[config.mk]
export PLATFORM = asap7
export DESIGN_NAME = addsub_seq
export DESIGN_NICKNAME = d
export VERILOG_FILES = /design/src/rtl/addsub_seq.sv
export SDC_FILE = /design/constraint.sdc
export NUM_CORES = 1
export LEC_CHECK = 0
export BUFFER_PORTS_ARGS = -buffer_cell BUFx2_ASAP7_75t_R
export CORE_MARGIN = 3
export CORE_UTILIZATION = 35
export CORNER = TC
export CTS_CLUSTER_SIZE = 16
export DETAILED_ROUTE_END_ITERATION = 7
export GPL_TIMING_DRIVEN = 0
export SLEW_MARGIN = 40
export SYNTH_ARGS = -nofsm -noshare
export SYNTH_HDL_FRONTEND = slang
export SYNTH_SLANG_ARGS = --single-unit
export TNS_END_PERCENT = 20
[constraint.sdc]
# times in ps, capacitances in fF
create_clock -name clk -period 931 [get_ports clk]
set_clock_uncertainty 20 [all_clocks]
set_input_delay 186.2 -clock clk [delete_from_list [all_inputs] [get_ports clk]]
set_output_delay 186.2 -clock clk [all_outputs]
set_load 2 [all_outputs]
[src/rtl/addsub_seq.sv]
// rtl/addsub_seq.sv - multi-cycle chunked add/subtract unit with NZCV flags
module addsub_seq #(
   parameter int WIDTH = 32,
   parameter int CHUNK = 8
) (
   input  logic             clk,
   input  logic             rst,
   input  logic             in_valid,
   output logic             in_ready,
   input  logic [2:0]       in_op,
   input  logic [WIDTH-1:0] in_data0,
   input  logic [WIDTH-1:0] in_data1,
   input  logic             in_carry,
   output logic             out_valid,
   input  logic             out_ready,
   output logic [WIDTH-1:0] out_data,
   output logic             out_carry,
   output logic             out_overflow,
   output logic             out_negative,
   output logic             out_zero
);

   localparam int N  = WIDTH / CHUNK;
   localparam int KW = (N > 1) ? $clog2(N) : 1;

   typedef enum logic [1:0] {IDLE, CALC, DONE} state_t;

   state_t            state_q, state_d;
   logic [WIDTH-1:0]  x_q, y_q, res_q, res_d;
   logic [WIDTH-1:0]  x_sel, y_sel;
   logic              cin_sel;
   logic              carry_q;
   logic [KW-1:0]     k_q;
   logic              c_q, v_q, n_q, z_q;
   logic [CHUNK:0]    slice_sum;
   logic              last_slice;

   // Operand steering: every op reduces to X + Y + cin
   always_comb begin
      x_sel   = in_data0;
      y_sel   = in_data1;
      cin_sel = 1'b0;
      case (in_op)
         3'b001: cin_sel = in_carry;
         3'b010: begin y_sel = ~in_data1; cin_sel = 1'b1; end
         3'b011: begin y_sel = ~in_data1; cin_sel = in_carry; end
         3'b100: begin x_sel = in_data1; y_sel = ~in_data0; cin_sel = 1'b1; end
         3'b101: begin x_sel = in_data1; y_sel = ~in_data0; cin_sel = in_carry; end
         default: ;
      endcase
   end

   // One chunk of the ripple: current slice plus the registered running carry
   always_comb begin
      slice_sum  = {1'b0, x_q[k_q*CHUNK +: CHUNK]} + {1'b0, y_q[k_q*CHUNK +: CHUNK]}
                   + (CHUNK+1)'(carry_q);
      last_slice = (k_q == KW'(N - 1));
      res_d      = res_q;
      res_d[k_q*CHUNK +: CHUNK] = slice_sum[CHUNK-1:0];
   end

   // State register
   always_ff @(posedge clk or posedge rst) begin
      if (rst) state_q <= IDLE;
      else     state_q <= state_d;
   end

   // Next-state logic
   always_comb begin
      state_d = state_q;
      case (state_q)
         IDLE:    if (in_valid)   state_d = CALC;
         CALC:    if (last_slice) state_d = DONE;
         DONE:    if (out_ready)  state_d = IDLE;
         default: state_d = IDLE;
      endcase
   end

   // Handshake outputs; in_ready is held low for the whole reset pulse
   always_comb begin
      in_ready  = (state_q == IDLE) && !rst;
      out_valid = (state_q == DONE);
   end

   // Datapath: latch operands on accept, accumulate one slice per CALC cycle
   always_ff @(posedge clk or posedge rst) begin
      if (rst) begin
         x_q     <= '0;
         y_q     <= '0;
         res_q   <= '0;
         carry_q <= 1'b0;
         k_q     <= '0;
         c_q     <= 1'b0;
         v_q     <= 1'b0;
         n_q     <= 1'b0;
         z_q     <= 1'b0;
      end else begin
         case (state_q)
            IDLE: begin
               if (in_valid) begin
                  x_q     <= x_sel;
                  y_q     <= y_sel;
                  carry_q <= cin_sel;
                  k_q     <= '0;
               end
            end
            CALC: begin
               res_q   <= res_d;
               carry_q <= slice_sum[CHUNK];
               k_q     <= k_q + KW'(1);
               if (last_slice) begin
                  c_q <= slice_sum[CHUNK];
                  v_q <= (x_q[WIDTH-1] == y_q[WIDTH-1]) && (res_d[WIDTH-1] != x_q[WIDTH-1]);
                  n_q <= res_d[WIDTH-1];
                  z_q <= (res_d == '0);
               end
            end
            default: ;
         endcase
      end
   end

   // Result and flags come straight from registers
   always_comb begin
      out_data     = res_q;
      out_carry    = c_q;
      out_overflow = v_q;
      out_negative = n_q;
      out_zero     = z_q;
   end

endmodule

[asap7_excerpts/config.mk]
# Some lines of asap7/config.mk
# A value set with ?= is a default, which the design's own settings replace.
export DONT_USE_CELLS          = *x1p*_ASAP7* *xp*_ASAP7*
export DONT_USE_CELLS          += SDF* ICG*
export MIN_ROUTING_LAYER       ?= M2
export MIN_CLK_ROUTING_LAYER   ?= M4
export MAX_ROUTING_LAYER       ?= M7
[asap7_excerpts/tech.lef]
# Some lines of asap7/lef/asap7_tech_1x_201209.lef
LAYER M2
  TYPE ROUTING ;
  DIRECTION HORIZONTAL ;
  WIDTH 0.018 ;
  PITCH 0.045 0.036 ;
END M2
LAYER M3
  TYPE ROUTING ;
  DIRECTION VERTICAL ;
  PITCH 0.036 ;
  WIDTH 0.018 ;
END M3
LAYER M4
  TYPE ROUTING ;
  DIRECTION HORIZONTAL ;
  PITCH 0.048 ;
  WIDTH 0.024 ;
END M4
LAYER M5
  TYPE ROUTING ;
  DIRECTION VERTICAL ;
  PITCH 0.048 ;
  WIDTH 0.024 ;
END M5
LAYER M6
  TYPE ROUTING ;
  DIRECTION HORIZONTAL ;
  PITCH 0.064 ;
  WIDTH 0.032 ;
END M6
LAYER M7
  TYPE ROUTING ;
  DIRECTION VERTICAL ;
  PITCH 0.064 ;
  WIDTH 0.032 ;
  TYPE ROUTING ;
  DIRECTION VERTICAL ;
END M7
# Some lines of asap7/lef/asap7sc7p5t_28_R_1x_220121a.lef
SITE asap7sc7p5t
  CLASS CORE ;
  SIZE 0.054 BY 0.270 ;
END asap7sc7p5t
[asap7_excerpts/setRC.tcl]
# Some lines of asap7/setRC.tcl
# kohm/um and fF/um, for estimates until the routed wires are extracted.
set_layer_rc -layer M2 -resistance 4.62311E-02 -capacitance 1.84542E-01
set_layer_rc -layer M3 -resistance 3.63251E-02 -capacitance 1.53955E-01
set_layer_rc -layer M4 -resistance 2.03083E-02 -capacitance 1.89434E-01
set_layer_rc -layer M5 -resistance 1.93005E-02 -capacitance 1.71593E-01
set_layer_rc -layer M6 -resistance 1.18619E-02 -capacitance 1.76146E-01
set_layer_rc -layer M7 -resistance 1.25311E-02 -capacitance 1.47030E-01
set_wire_rc -signal -resistance 3.23151E-02 -capacitance 1.73323E-01
set_wire_rc -clock -resistance 5.13971E-02 -capacitance 1.44549E-01
[asap7_excerpts/cells.lib]
/* Excerpt of the cell library that the flow read, with its values unchanged. It holds, for a
   selection of cell families, the type with the most total area after synthesis of the first run.
   Some cells of the worst setup path after synthesis of the first run are included. Some of that
   path's arcs have their delay table, with only the index points near the path's slews and loads.
   Further tables are examples, with their first few index points only. All files have the units and
   conditions of the first. Everything else is left out. */
/* asap7/lib/NLDM/asap7sc7p5t_AO_RVT_TT_nldm_211120.lib.gz */
library (asap7sc7p5t_AO_RVT_TT_nldm_211120) {
  delay_model : table_lookup;
  capacitive_load_unit (1,ff);
  leakage_power_unit : "1pW";
  time_unit : "1ps";
  voltage_unit : "1V";
  nom_temperature : 25;
  nom_voltage : 0.7;
  operating_conditions (PVT_0P7V_25C) {
    process : 1;
    temperature : 25;
    voltage : 0.7;
  }
  lu_table_template (delay_template_7x7_x1) {
    variable_1 : input_net_transition;
    variable_2 : total_output_net_capacitance;
  }
  cell (AO21x1_ASAP7_75t_R) {
    area : 0.08748;
    leakage_power () {
      value : 121.333;
    }
    pin (Y) {
      direction : output;
      function : "(A1 * A2) + (B)";
      max_capacitance : 46.08;
    }
    pin (A1) {
      direction : input;
      capacitance : 0.556025;
      rise_capacitance : 0.556025;
      fall_capacitance : 0.547479;
    }
    pin (A2) {
      direction : input;
      capacitance : 0.57002;
      rise_capacitance : 0.57002;
      fall_capacitance : 0.56961;
    }
    pin (B) {
      direction : input;
      capacitance : 0.570737;
      rise_capacitance : 0.56451;
      fall_capacitance : 0.570737;
    }
  }
  cell (AO21x2_ASAP7_75t_R) {
    area : 0.10206;
    pin (Y) {
      direction : output;
      function : "(A1 * A2) + (B)";
      max_capacitance : 92.16;
      timing () {
        related_pin : "A1";
        timing_sense : positive_unate;
        timing_type : combinational;
        cell_fall (delay_template_7x7_x1) {
          index_1 ("10, 20, 40");
          index_2 ("1.44, 2.88");
          values ( \
            "25.6917, 29.1681", \
            "28.9825, 32.4551", \
            "35.1656, 38.66" \
          );
        }
      }
    }
    pin (A1) {
      direction : input;
      capacitance : 0.556339;
      rise_capacitance : 0.556339;
      fall_capacitance : 0.548766;
    }
    pin (A2) {
      direction : input;
      capacitance : 0.5718;
      rise_capacitance : 0.5718;
      fall_capacitance : 0.571398;
    }
    pin (B) {
      direction : input;
      capacitance : 0.572446;
      rise_capacitance : 0.565206;
      fall_capacitance : 0.572446;
    }
  }
}
/* asap7/lib/NLDM/asap7sc7p5t_INVBUF_RVT_TT_nldm_220122.lib.gz */
library (asap7sc7p5t_INVBUF_RVT_TT_nldm_211120) {
  lu_table_template (delay_template_7x7_x1) {
    variable_1 : input_net_transition;
    variable_2 : total_output_net_capacitance;
  }
  cell (BUFx2_ASAP7_75t_R) {
    area : 0.0729;
    pin (Y) {
      direction : output;
      function : "A";
      max_capacitance : 92.16;
      timing () {
        related_pin : "A";
        timing_sense : positive_unate;
        timing_type : combinational;
        cell_fall (delay_template_7x7_x1) {
          index_1 ("10, 20, 40");
          index_2 ("1.44, 2.88, 5.76, 11.52, 23.04");
          values ( \
            "20.1543, 23.2247, 28.4881, 38.1668, 57.0363", \
            "23.8343, 26.8191, 32.0155, 41.7962, 60.6564", \
            "30.2713, 33.4216, 38.7057, 48.4234, 67.1997" \
          );
        }
      }
    }
    pin (A) {
      direction : input;
      capacitance : 0.534279;
      rise_capacitance : 0.534279;
      fall_capacitance : 0.53423;
    }
  }
}
/* asap7/lib/NLDM/asap7sc7p5t_OA_RVT_TT_nldm_211120.lib.gz */
library (asap7sc7p5t_OA_RVT_TT_nldm_211120) {
  lu_table_template (delay_template_7x7_x1) {
    variable_1 : input_net_transition;
    variable_2 : total_output_net_capacitance;
  }
  cell (OA211x2_ASAP7_75t_R) {
    area : 0.11664;
    leakage_power () {
      value : 158.446;
    }
    pin (Y) {
      direction : output;
      function : "(A1 * B * C) + (A2 * B * C)";
      max_capacitance : 92.16;
    }
    pin (A1) {
      direction : input;
      capacitance : 0.488092;
      rise_capacitance : 0.483123;
      fall_capacitance : 0.488092;
    }
    pin (A2) {
      direction : input;
      capacitance : 0.516908;
      rise_capacitance : 0.516651;
      fall_capacitance : 0.516908;
    }
    pin (B) {
      direction : input;
      capacitance : 0.393812;
      rise_capacitance : 0.393812;
      fall_capacitance : 0.387549;
    }
    pin (C) {
      direction : input;
      capacitance : 0.404454;
      rise_capacitance : 0.404454;
      fall_capacitance : 0.395856;
    }
  }
  cell (OA21x2_ASAP7_75t_R) {
    area : 0.10206;
    pin (Y) {
      direction : output;
      function : "(A1 * B) + (A2 * B)";
      max_capacitance : 92.16;
      timing () {
        related_pin : "A1";
        timing_sense : positive_unate;
        timing_type : combinational;
        cell_rise (delay_template_7x7_x1) {
          index_1 ("5, 10, 20, 40");
          index_2 ("1.44, 2.88");
          values ( \
            "21.0349, 24.7127", \
            "22.5516, 26.2269", \
            "25.8528, 29.4723", \
            "31.4207, 35.1185" \
          );
        }
      }
    }
    pin (A1) {
      direction : input;
      capacitance : 0.554684;
      rise_capacitance : 0.547145;
      fall_capacitance : 0.554684;
    }
    pin (A2) {
      direction : input;
      capacitance : 0.584891;
      rise_capacitance : 0.583924;
      fall_capacitance : 0.584891;
    }
    pin (B) {
      direction : input;
      capacitance : 0.572654;
      rise_capacitance : 0.572654;
      fall_capacitance : 0.565111;
    }
  }
}
/* asap7/lib/NLDM/asap7sc7p5t_SEQ_RVT_TT_nldm_220123.lib */
library (asap7sc7p5t_SEQ_RVT_TT_nldm_220123) {
  power_lut_template (passive_power_template_7x1) {
    variable_1 : input_transition_time;
  }
  cell (DFFASRHQNx1_ASAP7_75t_R) {
    area : 0.37908;
    leakage_power () {
      value : 288.555;
    }
    pin (QN) {
      direction : output;
      function : "IQN";
      max_capacitance : 46.08;
    }
    pin (CLK) {
      direction : input;
      capacitance : 0.462899;
      rise_capacitance : 0.462899;
      fall_capacitance : 0.461096;
      internal_power () {
        when : "(!D * !RESETN * !SETN * !QN)";
        rise_power (passive_power_template_7x1) {
          index_1 ("5, 10");
          values ( \
            "0.267014, 0.264108" \
          );
        }
      }
    }
    pin (D) {
      direction : input;
      capacitance : 0.561679;
      rise_capacitance : 0.561679;
      fall_capacitance : 0.558755;
    }
    pin (RESETN) {
      direction : input;
      capacitance : 0.73979;
      rise_capacitance : 0.73979;
      fall_capacitance : 0.737324;
    }
    pin (SETN) {
      direction : input;
      capacitance : 1.07945;
      rise_capacitance : 1.07724;
      fall_capacitance : 1.07945;
    }
    ff (IQN,IQNN) {
      clear : "!SETN";
      clocked_on : "CLK";
      next_state : "!D";
      preset : "!RESETN";
    }
  }
}
/* asap7/lib/NLDM/asap7sc7p5t_SIMPLE_RVT_TT_nldm_211120.lib.gz */
library (asap7sc7p5t_SIMPLE_RVT_TT_nldm_211120) {
  lu_table_template (delay_template_7x7_x1) {
    variable_1 : input_net_transition;
    variable_2 : total_output_net_capacitance;
  }
  cell (AND5x1_ASAP7_75t_R) {
    area : 0.11664;
    pin (Y) {
      direction : output;
      function : "(A * B * C * D * E)";
      max_capacitance : 368.64;
      timing () {
        related_pin : "E";
        timing_sense : positive_unate;
        timing_type : combinational;
        cell_rise (delay_template_7x7_x1) {
          index_1 ("5, 10, 20, 40");
          index_2 ("5.76, 11.52");
          values ( \
            "60.6385, 84.1885", \
            "61.6169, 85.1596", \
            "63.2084, 86.7433", \
            "65.7611, 89.3145" \
          );
        }
      }
    }
    pin (A) {
      direction : input;
      capacitance : 0.515454;
      rise_capacitance : 0.513543;
      fall_capacitance : 0.515454;
    }
    pin (B) {
      direction : input;
      capacitance : 0.467662;
      rise_capacitance : 0.467662;
      fall_capacitance : 0.45698;
    }
    pin (C) {
      direction : input;
      capacitance : 0.466734;
      rise_capacitance : 0.466734;
      fall_capacitance : 0.454886;
    }
    pin (D) {
      direction : input;
      capacitance : 0.468173;
      rise_capacitance : 0.468173;
      fall_capacitance : 0.455267;
    }
    pin (E) {
      direction : input;
      capacitance : 0.505024;
      rise_capacitance : 0.505024;
      fall_capacitance : 0.491115;
    }
  }
  cell (FAx1_ASAP7_75t_R) {
    area : 0.20412;
    pin (CON) {
      direction : output;
      function : "(!A * !B) + (!A * !CI) + (!B * !CI)";
      max_capacitance : 46.08;
    }
    pin (SN) {
      direction : output;
      function : "(A * B * !CI) + (A * !B * CI) + (!A * B * CI) + (!A * !B * !CI)";
      max_capacitance : 46.08;
      timing () {
        related_pin : "CI";
        timing_sense : non_unate;
        timing_type : combinational;
        cell_rise (delay_template_7x7_x1) {
          index_1 ("10, 20");
          index_2 ("2.88, 5.76, 11.52");
          values ( \
            "74.2647, 125.187, 226.877", \
            "77.2825, 128.524, 230.091" \
          );
        }
      }
    }
    pin (A) {
      direction : input;
      capacitance : 1.82696;
      rise_capacitance : 1.82329;
      fall_capacitance : 1.82696;
    }
    pin (B) {
      direction : input;
      capacitance : 1.99671;
      rise_capacitance : 1.99586;
      fall_capacitance : 1.99671;
    }
    pin (CI) {
      direction : input;
      capacitance : 1.49446;
      rise_capacitance : 1.4923;
      fall_capacitance : 1.49446;
    }
  }
  cell (NAND2x1_ASAP7_75t_R) {
    area : 0.08748;
    leakage_power () {
      value : 91.2355;
    }
    pin (Y) {
      direction : output;
      function : "(!A) + (!B)";
      max_capacitance : 46.08;
    }
    pin (A) {
      direction : input;
      capacitance : 0.990183;
      rise_capacitance : 0.990183;
      fall_capacitance : 0.953971;
    }
    pin (B) {
      direction : input;
      capacitance : 0.990331;
      rise_capacitance : 0.988843;
      fall_capacitance : 0.990331;
    }
  }
}
-- Yosys cells after proc, flatten, opt, wreduce, memory -nomap -nowiden
Cells that the tools add are included.
- bits in registers: 105
- bits of input ports: 72
- logic and storage cells: 59
- $add $sub $neg: 4
- equal/unequal tests: 13
- shift operators: 4
- mux-type cells: 12
- bitwise logic cells: 2
- reductions and logical operators: 14
- operators by type and width (cell ; number):
    $not 32->32 ; 2
    $pmux 32 s2 ; 1
    $shiftx 32x6->8 ; 2
    $neg 5->34 ; 1
    $shift 8x34->32 const A ; 1
    $shiftx 8x34->32 ; 1
    $bwmux 32 ; 1
    $logic_not 32->1 ; 1
    $mux 32 ; 1
    $add 8x8->9 ; 1
    $add 9x1->9 ; 1
    $mux 2 ; 4
    $eq 3x2->1 const B ; 2
    $eq 3x3->1 const B ; 2
    $pmux 2 s3 ; 1
    $reduce_and 2->1 ; 3
    $reduce_or 2->1 ; 3
    $eq 2x2->1 const B ; 2
    $ne 2x2->1 const B ; 2
    $pmux 1 s2 ; 2
    $pmux 2 s2 ; 1
    $eq 3x1->1 const B ; 1
    $reduce_and 3->1 ; 1
    $reduce_or 3->1 ; 1
    10 further kinds ; 11

-- Logic depth before layout (Yosys ltp)
Gate-level depths: netlist of the first run.
- depth after elaboration: 7
- depth in mapped cells: 21

-- Worst setup path before layout of the first run
Ideal clock, no wire load.
- path type: register to register
- start point: register k_q[1]
- end point: register z_q, in the netlist out_zero
- library setup time: 21.6 ps
- data arrival time: 739.8 ps
- required time: 889.4 ps
- slack: 149.6 ps
- cell stages (with the launch flop): 21
- path buffers: 5
- clock period less this slack: 781.4 ps
- cells stage by stage: DFFASRHQNx1 BUFx6f BUFx6f BUFx2 BUFx8 BUFx2 OA211x2 AO21x1 FAx1 AO32x1 NAND3x1 AO21x2 MAJx3 MAJx2 FAx1 AND3x1 OA21x2 AND5x1 AND5x1 AND5x1 AO32x2
- cells in the longest elaborated chain, start to end: 6
- elaborated cells on any way between the ends: 11
- classes of those cells: 3 x add/sub; 1 x eq/ne; 4 x shift; 1 x mux; 2 x reduce/logical
- ends and longest elaborated chain (element ; RTL line ; RTL):
    start: declaration ; 33 ; logic [KW-1:0] k_q;
    start signal: assignment ; 110 ; k_q <= k_q + KW'(1);
    $shiftx 32x6->8 ; 55 ; slice_sum = {1'b0, x_q[k_q*CHUNK +: CHUNK]} + {1'b0, y_q[k_q*CHUNK +: CHUNK]}
    $add 8x8->9 ; 55 ;
    $add 9x1->9 ; 56 ; + (CHUNK+1)'(carry_q);
    $shiftx 8x34->32 ; 59 ; res_d[k_q*CHUNK +: CHUNK] = slice_sum[CHUNK-1:0];
    $bwmux 32 ; 59 ;
    $logic_not 32->1 ; 115 ; z_q <= (res_d == '0);
    end signal: assignment ; 115 ;
    end: declaration ; 34 ; logic c_q, v_q, n_q, z_q;
Parallel ways exist; a longest one is shown, timed or not.
A chain may end at the register's enable or synchronous reset.

-- Worst setup path after layout of the first run
Same ends and word-level chain as after synthesis.

-- The excerpt's cells in the synthesized netlist of the first run
- cells by type (cell type ; number ; area of all instances (sq um)):
    DFFASRHQNx1 ; 105 ; 39.803
    AO21x1 ; 87 ; 7.611
    OA211x2 ; 59 ; 6.882
    NAND2x1 ; 67 ; 5.861
    OA21x2 ; 49 ; 5.001
    BUFx2 ; 44 ; 3.208
    FAx1 ; 3 ; 0.612
    AND5x1 ; 3 ; 0.350
    AO21x2 ; 1 ; 0.102
    other types (40) ; 342 ; 33.898
    all cells ; 760 ; 103.328

-- Cell delays on the worst setup path before layout of the first run
Ideal clock, no wire load.
- path type: register to register
- launch clock arrival: 0.0 ps
- arcs (cell type ; arc ; transitions ; input slew (ps) ; output load (fF) ; arc delay (ps) ; arrival at the output (ps)):
    DFFASRHQNx1 ; CLK -> QN ; rise -> fall ; 0.0 ; 2.39 ; 62.4 ; 62.4
    BUFx6f ; A -> Y ; fall -> fall ; 34.7 ; 7.31 ; 29.0 ; 91.4
    BUFx6f ; A -> Y ; fall -> fall ; 13.8 ; 6.45 ; 21.7 ; 113.1
    BUFx2 ; A -> Y ; fall -> fall ; 12.1 ; 6.18 ; 29.9 ; 143.1
    BUFx8 ; A -> Y ; fall -> fall ; 25.0 ; 7.44 ; 33.3 ; 176.4
    BUFx2 ; A -> Y ; fall -> fall ; 14.7 ; 5.56 ; 29.8 ; 206.2
    OA211x2 ; A2 -> Y ; fall -> fall ; 23.0 ; 0.57 ; 34.4 ; 240.6
    AO21x1 ; B -> Y ; fall -> fall ; 12.6 ; 2.00 ; 27.8 ; 268.4
    FAx1 ; B -> CON ; fall -> rise ; 18.2 ; 1.68 ; 32.4 ; 300.8
    AO32x1 ; A1 -> Y ; rise -> rise ; 49.6 ; 2.29 ; 41.2 ; 342.0
    NAND3x1 ; B -> Y ; rise -> fall ; 26.7 ; 0.55 ; 11.9 ; 354.0
    AO21x2 ; A1 -> Y ; fall -> fall ; 13.3 ; 2.47 ; 29.3 ; 383.3
    MAJx3 ; C -> Y ; fall -> fall ; 14.8 ; 0.96 ; 32.6 ; 415.9
    MAJx2 ; C -> Y ; fall -> fall ; 11.6 ; 1.49 ; 29.3 ; 445.2
    FAx1 ; CI -> SN ; fall -> rise ; 12.5 ; 3.51 ; 86.1 ; 531.4
    AND3x1 ; A -> Y ; rise -> rise ; 104.9 ; 0.55 ; 39.5 ; 570.8
    OA21x2 ; A1 -> Y ; rise -> rise ; 13.6 ; 0.51 ; 21.4 ; 592.2
    AND5x1 ; E -> Y ; rise -> rise ; 8.3 ; 0.51 ; 39.8 ; 632.0
    AND5x1 ; E -> Y ; rise -> rise ; 16.0 ; 0.47 ; 40.9 ; 673.0
    AND5x1 ; C -> Y ; rise -> rise ; 14.6 ; 0.46 ; 39.4 ; 712.4
    AO32x2 ; A3 -> Y ; rise -> rise ; 14.6 ; 0.56 ; 27.5 ; 739.8
- data arrival time: 739.8 ps
- required time: 889.4 ps
- slack: 149.6 ps

==> impl_metrics.ini, run 1 <==
[synthesis]
synth.top_cells.by_area = DFFASRHQNx1_ASAP7_75t_R (39%), AO21x1_ASAP7_75t_R (7.4%), OA211x2_ASAP7_75t_R (6.7%)
yosys.area_share.simple_pct = 18.0
synth_compound_area_share_pct = 33.2
synth.largest_area_cell = DFFASRHQNx1_ASAP7_75t_R
yosys.area_share.adder_pct = 1.11
postSynthRegisterBits = 105
synth_sequential_area_ratio_pct = 38.5
syn_area_per_cell_um2 = 0.136
yosys.area.top_type_share_pct = 38.5
synth_comb_area_leader = compound AO/OA/AOI/OAI gates
yosys_warnings = 1
area_share_of_xor_xnor_cells_in_the_synthesized_design_pct = 0.960
synthCells = 760
synth.distinct_cells = 49
post_synth_instance_area_um2 = 103
ys_async_sr_fraction_pct = 100
synth_top_cells_by_count = DFFASRHQNx1_ASAP7_75t_R (105), AO21x1_ASAP7_75t_R (87), INVx1_ASAP7_75t_R (80), NAND2x1_ASAP7_75t_R (67), OA211x2_ASAP7_75t_R (59)
synth_most_common_cell = DFFASRHQNx1_ASAP7_75t_R
postSynth.topFlopCell = DFFASRHQNx1_ASAP7_75t_R

[critical_path]
critical_path_required_ps = 962
library_cell_appearing_most_often_on_the_critical_path = AND5x1_ASAP7_75t_R
reg2regPathDepth = 20
setup.worst_path.class = reg -> reg
critical_path.slowest_cell = FAx1_ASAP7_75t_R
setup_crit_start_kind = flop
worstReg2RegEnd = out_zero
crit_arrival_ps = 917
cpPeakStageDelay_ps = 121
worst-path-buf-inv = 5
critical_path.max_fanout = 10
crit_family = adder cells
setup.reg_to_reg.worst_slack_ps = 45
timing.critical_path.to_type = flop
reg2reg_from = k_q[1]
timing.critical_path.from = k_q[1]
crit_path_cell_trace = BUFx6f > BUFx6f > BUFx2 > BUFx8 > BUFx2 > OA211x2 > AO21x1 > FAx1 > AO32x1 > NAND3x1 > AO21x2 > MAJx3 > MAJx2 > FAx1 > AND3x1 > OA21x2 > AND5x1 > AND5x1 > AND5x1 > AO32x2

[floorplanning]
floorplan.die.height_um = 23.2
num_rows = 62
die_w_um = 23.2
io-pin-count = 110
core_region_area_um2 = 287
start_util_pct = 36.1
dieArea_um2 = 537

[place]
place_congestion = 0.564
placement.io_buffers = 108
placed_cells_incl_taps = 1099
detailed_place_hpwl_um = 2390
placement.cell_area_um2 = 120

[drt]
residual_antenna_violating_net_count_after_detailed_routing = 0
drt-initial-drc-count = 167
vias_per_cell = 7.14
post-route-drc-count = 0
total_detailed_routing_wirelength_um = 2950
wire_per_inst_um = 2.65
drt_pre_antenna_iters = 3
vias = 7966

[finish]
areaGrowthSynthToFinish_pct = 18.7
instances_no_fill = 1115
antenna_diode_count = 0
drive_above_1_share_pct = 37.2
nets = 1061
fin_util_pct = 42.8
final_area_um2 = 123

[min_path]
min_to = x_q[28]
holdCritPathClass = reg -> reg
worstHoldStart = x_q[28]
hold_path_depth = 1

[pwr]
leakagePower_nw = 82.7
power_per_standard_cell_area_mw_per_mm2 = 8650
power_switching_share_pct = 45.3
power.sequential.fraction_pct = 27.8
combinationalPowerShare_pct = 64.6
clock_power_share_pct = 7.5
netSwitchingPower_mw = 0.481
p_total_mw = 1.06
ir_worst_vdd_uv = 2450
internal_power_mw = 0.580

[global_routing]
global_route.usage.total_pct = 6.51
maximum_number_of_pins_on_one_net_before_global_route_repair = 34
wire_length_of_the_first_global_routing_pass_um = 4310
first_global_vias = 7308
grt_overflow = 0

[sta]
slew_viol_final = 0
rsz0062_at_grt = no
final-hold-violation-count = 0
slew_headroom_pct = 45.9
final_min_period_over_clock_period_pct = 95.1
number_of_setup_violations_in_the_final_report = 0
max_slew.worst_pin.slew_ps = 173
min_period_ps = 886
fmaxAchievable_mhz = 1130

[clock_network]
cts_max_path_buffers = 2
cts_setup_buffers = 0
cts.sinks = 105
cts.htree.levels = 3
cts.repair.resized = 0
cts_made_buffers = 9
cts.reportedPaths.clkPinSlew_ps = 35
ctsHoldBuffers = 0
cts_tree = built
worstSkewPairLatency_ps = 72
cts_root_buf = BUFx4_ASAP7_75t_R

[job]
cap_violations = 0

[outcome]
status = finished clean
## cells by family (layout without fill, tap and decap cells)
group | Yosys count | after routing
xor+xnor | 6 | 6
buf+inv | 137 | 264
compound gates | 299 | 299
fa+ha+maj | 7 | 7
flops | 105 | 105
simple gates | 205 | 205
other cells | 1 | 105
## cells in the final DEF (no fill, tap or decap), types with 2 or more instances in the layout
cell type,count
NOR2x1_ASAP7_75t_R,30
XOR2x2_ASAP7_75t_R,2
OA211x2_ASAP7_75t_R,59
INVx4_ASAP7_75t_R,2
AO211x2_ASAP7_75t_R,13
AOI211x1_ASAP7_75t_R,8
TIEHIx1_ASAP7_75t_R,105
BUFx16f_ASAP7_75t_R,3
AOI21x1_ASAP7_75t_R,46
MAJx2_ASAP7_75t_R,3
OAI21x1_ASAP7_75t_R,8
AO21x1_ASAP7_75t_R,87
BUFx6f_ASAP7_75t_R,4
AND2x2_ASAP7_75t_R,22
AND5x1_ASAP7_75t_R,3
OR3x1_ASAP7_75t_R,11
OA22x2_ASAP7_75t_R,11
INVx6_ASAP7_75t_R,3
FAx1_ASAP7_75t_R,3
AND4x1_ASAP7_75t_R,4
OR4x1_ASAP7_75t_R,4
BUFx4f_ASAP7_75t_R,3
OA21x2_ASAP7_75t_R,49
XNOR2x1_ASAP7_75t_R,2
BUFx3_ASAP7_75t_R,2
DFFASRHQNx1_ASAP7_75t_R,105
NAND2x1_ASAP7_75t_R,67
AOI22x1_ASAP7_75t_R,3
XNOR2x2_ASAP7_75t_R,2
AO22x1_ASAP7_75t_R,3
INVx1_ASAP7_75t_R,79
BUFx2_ASAP7_75t_R,152
BUFx4_ASAP7_75t_R,9
AO32x1_ASAP7_75t_R,6
OR2x2_ASAP7_75t_R,14
AND3x1_ASAP7_75t_R,42
NAND3x1_ASAP7_75t_R,3
## per-stage QoR
stage                     setup WS [ps]  hold WS, ps  TNS (ps)
after floorplan                     150         34.7         0
after detailed placement           59.6         38.1         0
after global placement            -4.87         38.0     -4.87
after CTS                          54.4         36.4         0
after global routing               23.9         36.9         0
final                              45.3         35.8         0
## worst reg2reg max path, stage by stage, from the launching register on
cell and delay, ps:
DFFASRHQNx1_ASAP7_75t_R 74, BUFx6f_ASAP7_75t_R 30, BUFx6f_ASAP7_75t_R 25, BUFx2_ASAP7_75t_R 38, BUFx8_ASAP7_75t_R 43, BUFx2_ASAP7_75t_R 35
OA211x2_ASAP7_75t_R 37, AO21x1_ASAP7_75t_R 28, FAx1_ASAP7_75t_R 37, AO32x1_ASAP7_75t_R 45, NAND3x1_ASAP7_75t_R 15, AO21x2_ASAP7_75t_R 31
MAJx3_ASAP7_75t_R 35, MAJx2_ASAP7_75t_R 31, FAx1_ASAP7_75t_R 121, AND3x1_ASAP7_75t_R 49, OA21x2_ASAP7_75t_R 22, AND5x1_ASAP7_75t_R 40
AND5x1_ASAP7_75t_R 43, AND5x1_ASAP7_75t_R 41, AO32x2_ASAP7_75t_R 28
## registers in the layout, indices dropped and copies added (netlist names)
name and flops:
carry_q 1, k_q 2, out_carry 1, out_data 32, out_negative 1, out_overflow 1, out_zero 1, state_q 2
x_q 32, y_q 32
## power by group through the flow
stage | Combinational (mW) | Sequential [mW] | Clock, mW
6_report | 0.686 | 0.295 | 0.0796
5_1_grt | 0.719 | 0.301 | 0.0834
4_1_cts | 0.687 | 0.296 | 0.0799
3_5_place_dp | 0.686 | 0.301 | 0
3_3_place_gp | 0.681 | 0.302 | 0
2_1_floorplan | 0.570 | 0.287 | 0
## worst max-delay path by stage
stage	cells after the start	to
6_report	20	out_zero
2_1_floorplan	20	out_zero
5_1_grt	21	out_zero
3_3_place_gp	4	in_ready
3_5_place_dp	20	out_zero
4_1_cts	20	out_zero
## layout make-up
type / count / area, um2
flip-flops and latches: 105 / 39.8
fillers: 1548 / 164
tie cells: 105 / 4.59
well taps: 124 / 3.62
clock inverters: 6 / 1.12
inverters: 82 / 3.69
multi-input cells: 517 / 55.1
repair buffers: 111 / 8.84
clock buffers: 10 / 1.12
plain buffers: 55 / 4.75
## per-layer routing
layer	share of wire, %	global-route usage (%)	vias up	wire (um)
M2	38	14.1	4486	1120
M7	0	0	-	0
M5	3.8	1.82	0	111
M1	-	-	2988	-
M4	11	3.13	65	325
M3	47	12.7	427	1390
M6	0	0	0	0
Note: power is estimated with default switching activity, not from simulation.
==> inputs of run 2 (changes only) <==
CORE_MARGIN = 0.75   (was 3)
==> run 2 against run 1 <==
  * Clock power shrank 5.5%
  * Worst hold slack worse by 0.17 ps
  * Global-route usage increased by 2.8 points
  * Non-clock buffer count is 2 higher
  * Sequential power hardly changed
  * Critical path type unchanged
  * Largest power group unchanged
  * Clock-buffer cell count is the same
  * Via count up 0.19%
  * Maximum frequency is 0.42% lower
  * Power hardly changed
  * Utilization is 0.85 points lower
  * Largest cell class unchanged
  * Critical path depth stayed put
  * Worst setup slack got worse by 3.7 ps
==> impl_metrics.ini, run 2 (synthesis gave the netlist of run 1 again) <==
[outcome]
status = finished clean

[sta]
min_period_ps = 889
slew_headroom_pct = 42.8
layout_setup_ws_ps = 41.6
final_min_period_over_clock_period_pct = 95.5
max_slew.worst_pin.slew_ps = 183
setup_total_negative_slack_ps = 0
slew_viol_final = 0
rsz0062_at_grt = no
number_of_setup_violations_in_the_final_report = 0
fmaxAchievable_mhz = 1120
final-hold-violation-count = 0

[drt]
vias_per_cell = 7.13
vias = 7981
residual_antenna_violating_net_count_after_detailed_routing = 0
post-route-drc-count = 0
drt-initial-drc-count = 253
wire_per_inst_um = 2.39
total_detailed_routing_wirelength_um = 2670
drt_pre_antenna_iters = 4

[clock_network]
cts_setup_buffers = 0
cts.reportedPaths.clkPinSlew_ps = 33
cts.htree.levels = 3
cts.repair.resized = 0
cts_root_buf = BUFx4_ASAP7_75t_R
cts_max_path_buffers = 2
cts_tree = built
cts_made_buffers = 9
ctsHoldBuffers = 0
cts.sinks = 105
worstSkewPairLatency_ps = 71

[pwr]
power_per_standard_cell_area_mw_per_mm2 = 8660
ir_worst_vdd_uv = 2790
leakagePower_nw = 82.7

[critical_path]
crit_arrival_ps = 922
setup_crit_start_kind = flop
cpPeakStageDelay_ps = 131
critical_path.slowest_cell = FAx1_ASAP7_75t_R
timing.critical_path.to_type = flop
crit_path_cell_trace = BUFx6f > BUFx6f > BUFx2 > BUFx8 > BUFx2 > OA211x2 > AO21x1 > FAx1 > AO32x1 > NAND3x1 > AO21x2 > MAJx3 > MAJx2 > FAx1 > AND3x1 > OA21x2 > AND5x1 > AND5x1 > AND5x1 > AO32x2
library_cell_appearing_most_often_on_the_critical_path = AND5x1_ASAP7_75t_R
critical_path_required_ps = 963
critical_path.max_fanout = 10
setup.worst_path.class = reg -> reg

[floorplanning]
dieArea_um2 = 349
core_region_area_um2 = 292
die_w_um = 18.7
floorplan.die.height_um = 18.7
num_rows = 63
start_util_pct = 35.4
io-pin-count = 110

[job]
cap_violations = 0

[min_path]
holdCritPathClass = reg -> reg

[global_routing]
first_global_vias = 7283
maximum_number_of_pins_on_one_net_before_global_route_repair = 36
wire_length_of_the_first_global_routing_pass_um = 3980
grt_overflow = 0
global_route.usage.total_pct = 9.35

[place]
placement.io_buffers = 108
dpl_worst_slack_ps = 49.4
detailed_place_hpwl_um = 2110
place_congestion = 0.584

[finish]
nets = 1063
areaGrowthSynthToFinish_pct = 18.6
commonest_non_fill_non_tap_cell_in_the_layout = BUFx2_ASAP7_75t_R
antenna_diode_count = 0
layout_common_cells = BUFx2_ASAP7_75t_R (154), DFFASRHQNx1_ASAP7_75t_R (105), TIEHIx1_ASAP7_75t_R (105), AO21x1_ASAP7_75t_R (87), INVx1_ASAP7_75t_R (79)
drive_above_1_share_pct = 37.4
-- run 2: changes by cell type in the layout (fill, tap and decap cells not counted) --
cell	change
BUFx2_ASAP7_75t_R	+2
INVx3_ASAP7_75t_R	+2
CKINVDCx6p67_ASAP7_75t_R	-1
INVx6_ASAP7_75t_R	-1
-- run 2: area by class of cell --
cell class                      instances  area (um2)
Tap cell                              126        3.67
Fill cell                            1581         170
Timing Repair Buffer                  113        8.98
Buffer                                 55        4.75
Inverter                               82        3.69
Sequential cell                       105        39.8
Multi-Input combinational cell        517        55.1
Clock inverter                          6       0.802
Tie cell                              105        4.59
Clock buffer                           10        1.12
-- run 2: routing by layer --
layer	routed length [um]	track usage [%]	share of wire, %	up-vias
M1	-	-	-	2991
M6	0	0	0	0
M4	211	2.13	7.9	64
M7	0	0	0	-
M5	48	1.56	1.8	0
M3	1360	20.1	51	459
M2	1040	21.5	39	4467
-- run 2: path summary, 6_finish.rpt --
| check | from | endpoint | slack [ps] | cells after the start |
|---|---|---|---|---|
| worst max-delay path | k_q[1] | out_zero | 42 | 20 |
| worst min-delay path | y_q[20] | y_q[20] | 36 | 1 |
| worst max register to register | k_q[1] | out_zero | 42 | 20 |
| worst min register to register | y_q[20] | y_q[20] | 36 | 1 |
| max in group asynchronous | rst | y_q[13] | 697 | 4 |
| min in group asynchronous | rst | out_data[3] | 95 | 2 |
-- run 2: power by group --
part	switching, mW	leakage (nW)	internal, mW
logic	0.368	61.1	0.323
registers	0.0607	19.5	0.235
clock network	0.0492	2.11	0.0260
-- run 2: metrics by stage --
step	hold WS [ps]	area, um2	power, mW	util (%)	cells
after floorplan	34.7	108	0.857	-	864
after global routing	37.5	123	1.10	41.9	1119
after CTS	36.4	122	1.06	41.9	1117
after detailed placement	37.8	120	0.985	41.2	1101
final	35.6	123	1.06	41.9	1119
after global placement	37.8	119	0.981	40.9	1098
-- run 2: worst max-delay path, delay by kind of cell, from the launching register on --
family,cells,cell delay [ps]
compound gates,6,189
flops,1,74
buf+inv,5,164
fa+ha+maj,4,231
simple gates,5,185
==> inputs of run 3 (changes only) <==
CORE_UTILIZATION = 49   (was 35)
PLACE_DENSITY = 0.71   (was unset)
==> run 3 against run 2 <==
  * Sequential power is essentially flat
  * Clock power shrank 3%
  * Die area shrank 26%
  * Worst setup slack gained 10 ps
  * Critical endpoint unchanged
  * Largest power group unchanged
==> impl_metrics.ini, run 3 (synthesis gave the netlist of run 1 again) <==
[clock_network]
ctsHoldBuffers = 0
cts.sinks = 105
cts_setup_buffers = 0
cts_root_buf = BUFx4_ASAP7_75t_R
worstSkewPairLatency_ps = 69
cts_made_buffers = 9
cts_max_path_buffers = 2
cts.reportedPaths.clkPinSlew_ps = 31
cts.htree.levels = 3
cts_tree = built
cts.repair.resized = 0

[pwr]
power.sequential.fraction_pct = 28.1
combinationalPowerShare_pct = 64.9
ir_worst_vdd_uv = 3470
clock_power_share_pct = 7.0
internal_power_mw = 0.578
leakagePower_nw = 82.4
power_switching_share_pct = 45.0
power_per_standard_cell_area_mw_per_mm2 = 8650
netSwitchingPower_mw = 0.473
p_total_mw = 1.05

[critical_path]
reg2regPathDepth = 20
worst-path-buf-inv = 5
critical_path.slowest_cell = FAx1_ASAP7_75t_R
setup.reg_to_reg.worst_slack_ps = 52
reg2reg_from = k_q[1]
cpPeakStageDelay_ps = 116
crit_path_cell_trace = BUFx6f > BUFx6f > BUFx2 > BUFx8 > BUFx2 > OA211x2 > AO21x1 > FAx1 > AO32x1 > NAND3x1 > AO21x2 > MAJx3 > MAJx2 > FAx1 > AND3x1 > OA21x2 > AND5x1 > AND5x1 > AND5x1 > AO32x2
timing.critical_path.to_type = flop
crit_family = adder cells
worstReg2RegEnd = out_zero
setup.worst_path.class = reg -> reg
crit_arrival_ps = 910
critical_path_required_ps = 961
setup_crit_start_kind = flop
critical_path.max_fanout = 10
library_cell_appearing_most_often_on_the_critical_path = AND5x1_ASAP7_75t_R

[drt]
drt-initial-drc-count = 216
residual_antenna_violating_net_count_after_detailed_routing = 0
drt_pre_antenna_iters = 4
post-route-drc-count = 0
vias_per_cell = 7.37
vias = 8083
total_detailed_routing_wirelength_um = 2520
wire_per_inst_um = 2.30

[floorplanning]
num_rows = 53
start_util_pct = 49.9
io-pin-count = 110
die_w_um = 16.0
floorplan.die.height_um = 16.0
dieArea_um2 = 257
core_region_area_um2 = 207

[sta]
final_min_period_over_clock_period_pct = 94.4
slew_viol_final = 0
final-hold-violation-count = 0
setup_total_negative_slack_ps = 0
rsz0062_at_grt = no
min_period_ps = 879
slew_headroom_pct = 49.5
max_slew.worst_pin.slew_ps = 162
number_of_setup_violations_in_the_final_report = 0
fmaxAchievable_mhz = 1140

[finish]
layout_common_cells = BUFx2_ASAP7_75t_R (153), DFFASRHQNx1_ASAP7_75t_R (105), TIEHIx1_ASAP7_75t_R (105), AO21x1_ASAP7_75t_R (87), INVx1_ASAP7_75t_R (79)
instances_no_fill = 1097
drive_above_1_share_pct = 37.2
antenna_diode_count = 0
areaGrowthSynthToFinish_pct = 17.6
final_area_um2 = 121
nets = 1061
fin_util_pct = 58.7
commonest_non_fill_non_tap_cell_in_the_layout = BUFx2_ASAP7_75t_R

[outcome]
status = finished clean

[place]
place_congestion = 0.602
detailed_place_hpwl_um = 1980
placement.cell_area_um2 = 120
placement.io_buffers = 108
placed_cells_incl_taps = 1081

[global_routing]
global_route.usage.total_pct = 11.9
wire_length_of_the_first_global_routing_pass_um = 3870
grt_overflow = 0
first_global_vias = 7261
maximum_number_of_pins_on_one_net_before_global_route_repair = 35

[min_path]
holdCritPathClass = reg -> reg
hold_path_depth = 1
worstHoldStart = out_negative
min_to = out_negative

[job]
cap_violations = 0
run 3: routing by layer:
layer | GRT usage [%] | routed length [um] | share of wire (%)
M7 | 0 | 0 | 0
M6 | 0 | 0 | 0
M2 | 27.5 | 925 | 37
M5 | 2.92 | 65 | 2.6
M3 | 24.7 | 1290 | 51
M4 | 2.76 | 246 | 9.7
run 3: metrics by stage:
step	hold WS, ps	setup slack, ps
2_1_floorplan	34.7	150
3_3_place_gp	37.8	20.9
3_5_place_dp	38.5	67.9
4_1_cts	36.8	62.1
5_1_grt	38.9	34.1
6_report	36.3	51.8
run 3: cell type report:
class | count | area, um2
clock inverters | 5 | 0.481
inverters | 82 | 3.69
repair buffers | 111 | 8.84
multi-input cells | 517 | 55.1
clock buffers | 11 | 1.17
fillers | 1215 | 85.6
well taps | 106 | 3.09
plain buffers | 55 | 4.75
flip-flops and latches | 105 | 39.8
tie cells | 105 | 4.59
run 3: worst max-delay path by stage:
stage	from	to	slack, ps	cells after the start
floorplan	k_q[1]	out_zero	150	20
global placement	rst	in_ready	21	4
detailed placement	k_q[1]	out_zero	68	20
CTS	k_q[1]	out_zero	62	20
global route	k_q[1]	out_zero	34	21
finish	k_q[1]	out_zero	52	20
run 3: power groups by stage:
stage          Sequential (mW)  Clock (mW)  Combinational (mW)
2_1_floorplan            0.287           0               0.570
3_3_place_gp             0.301           0               0.671
3_5_place_dp             0.301           0               0.678
4_1_cts                  0.296      0.0733               0.679
5_1_grt                  0.300      0.0767               0.712
6_report                 0.296      0.0732               0.682
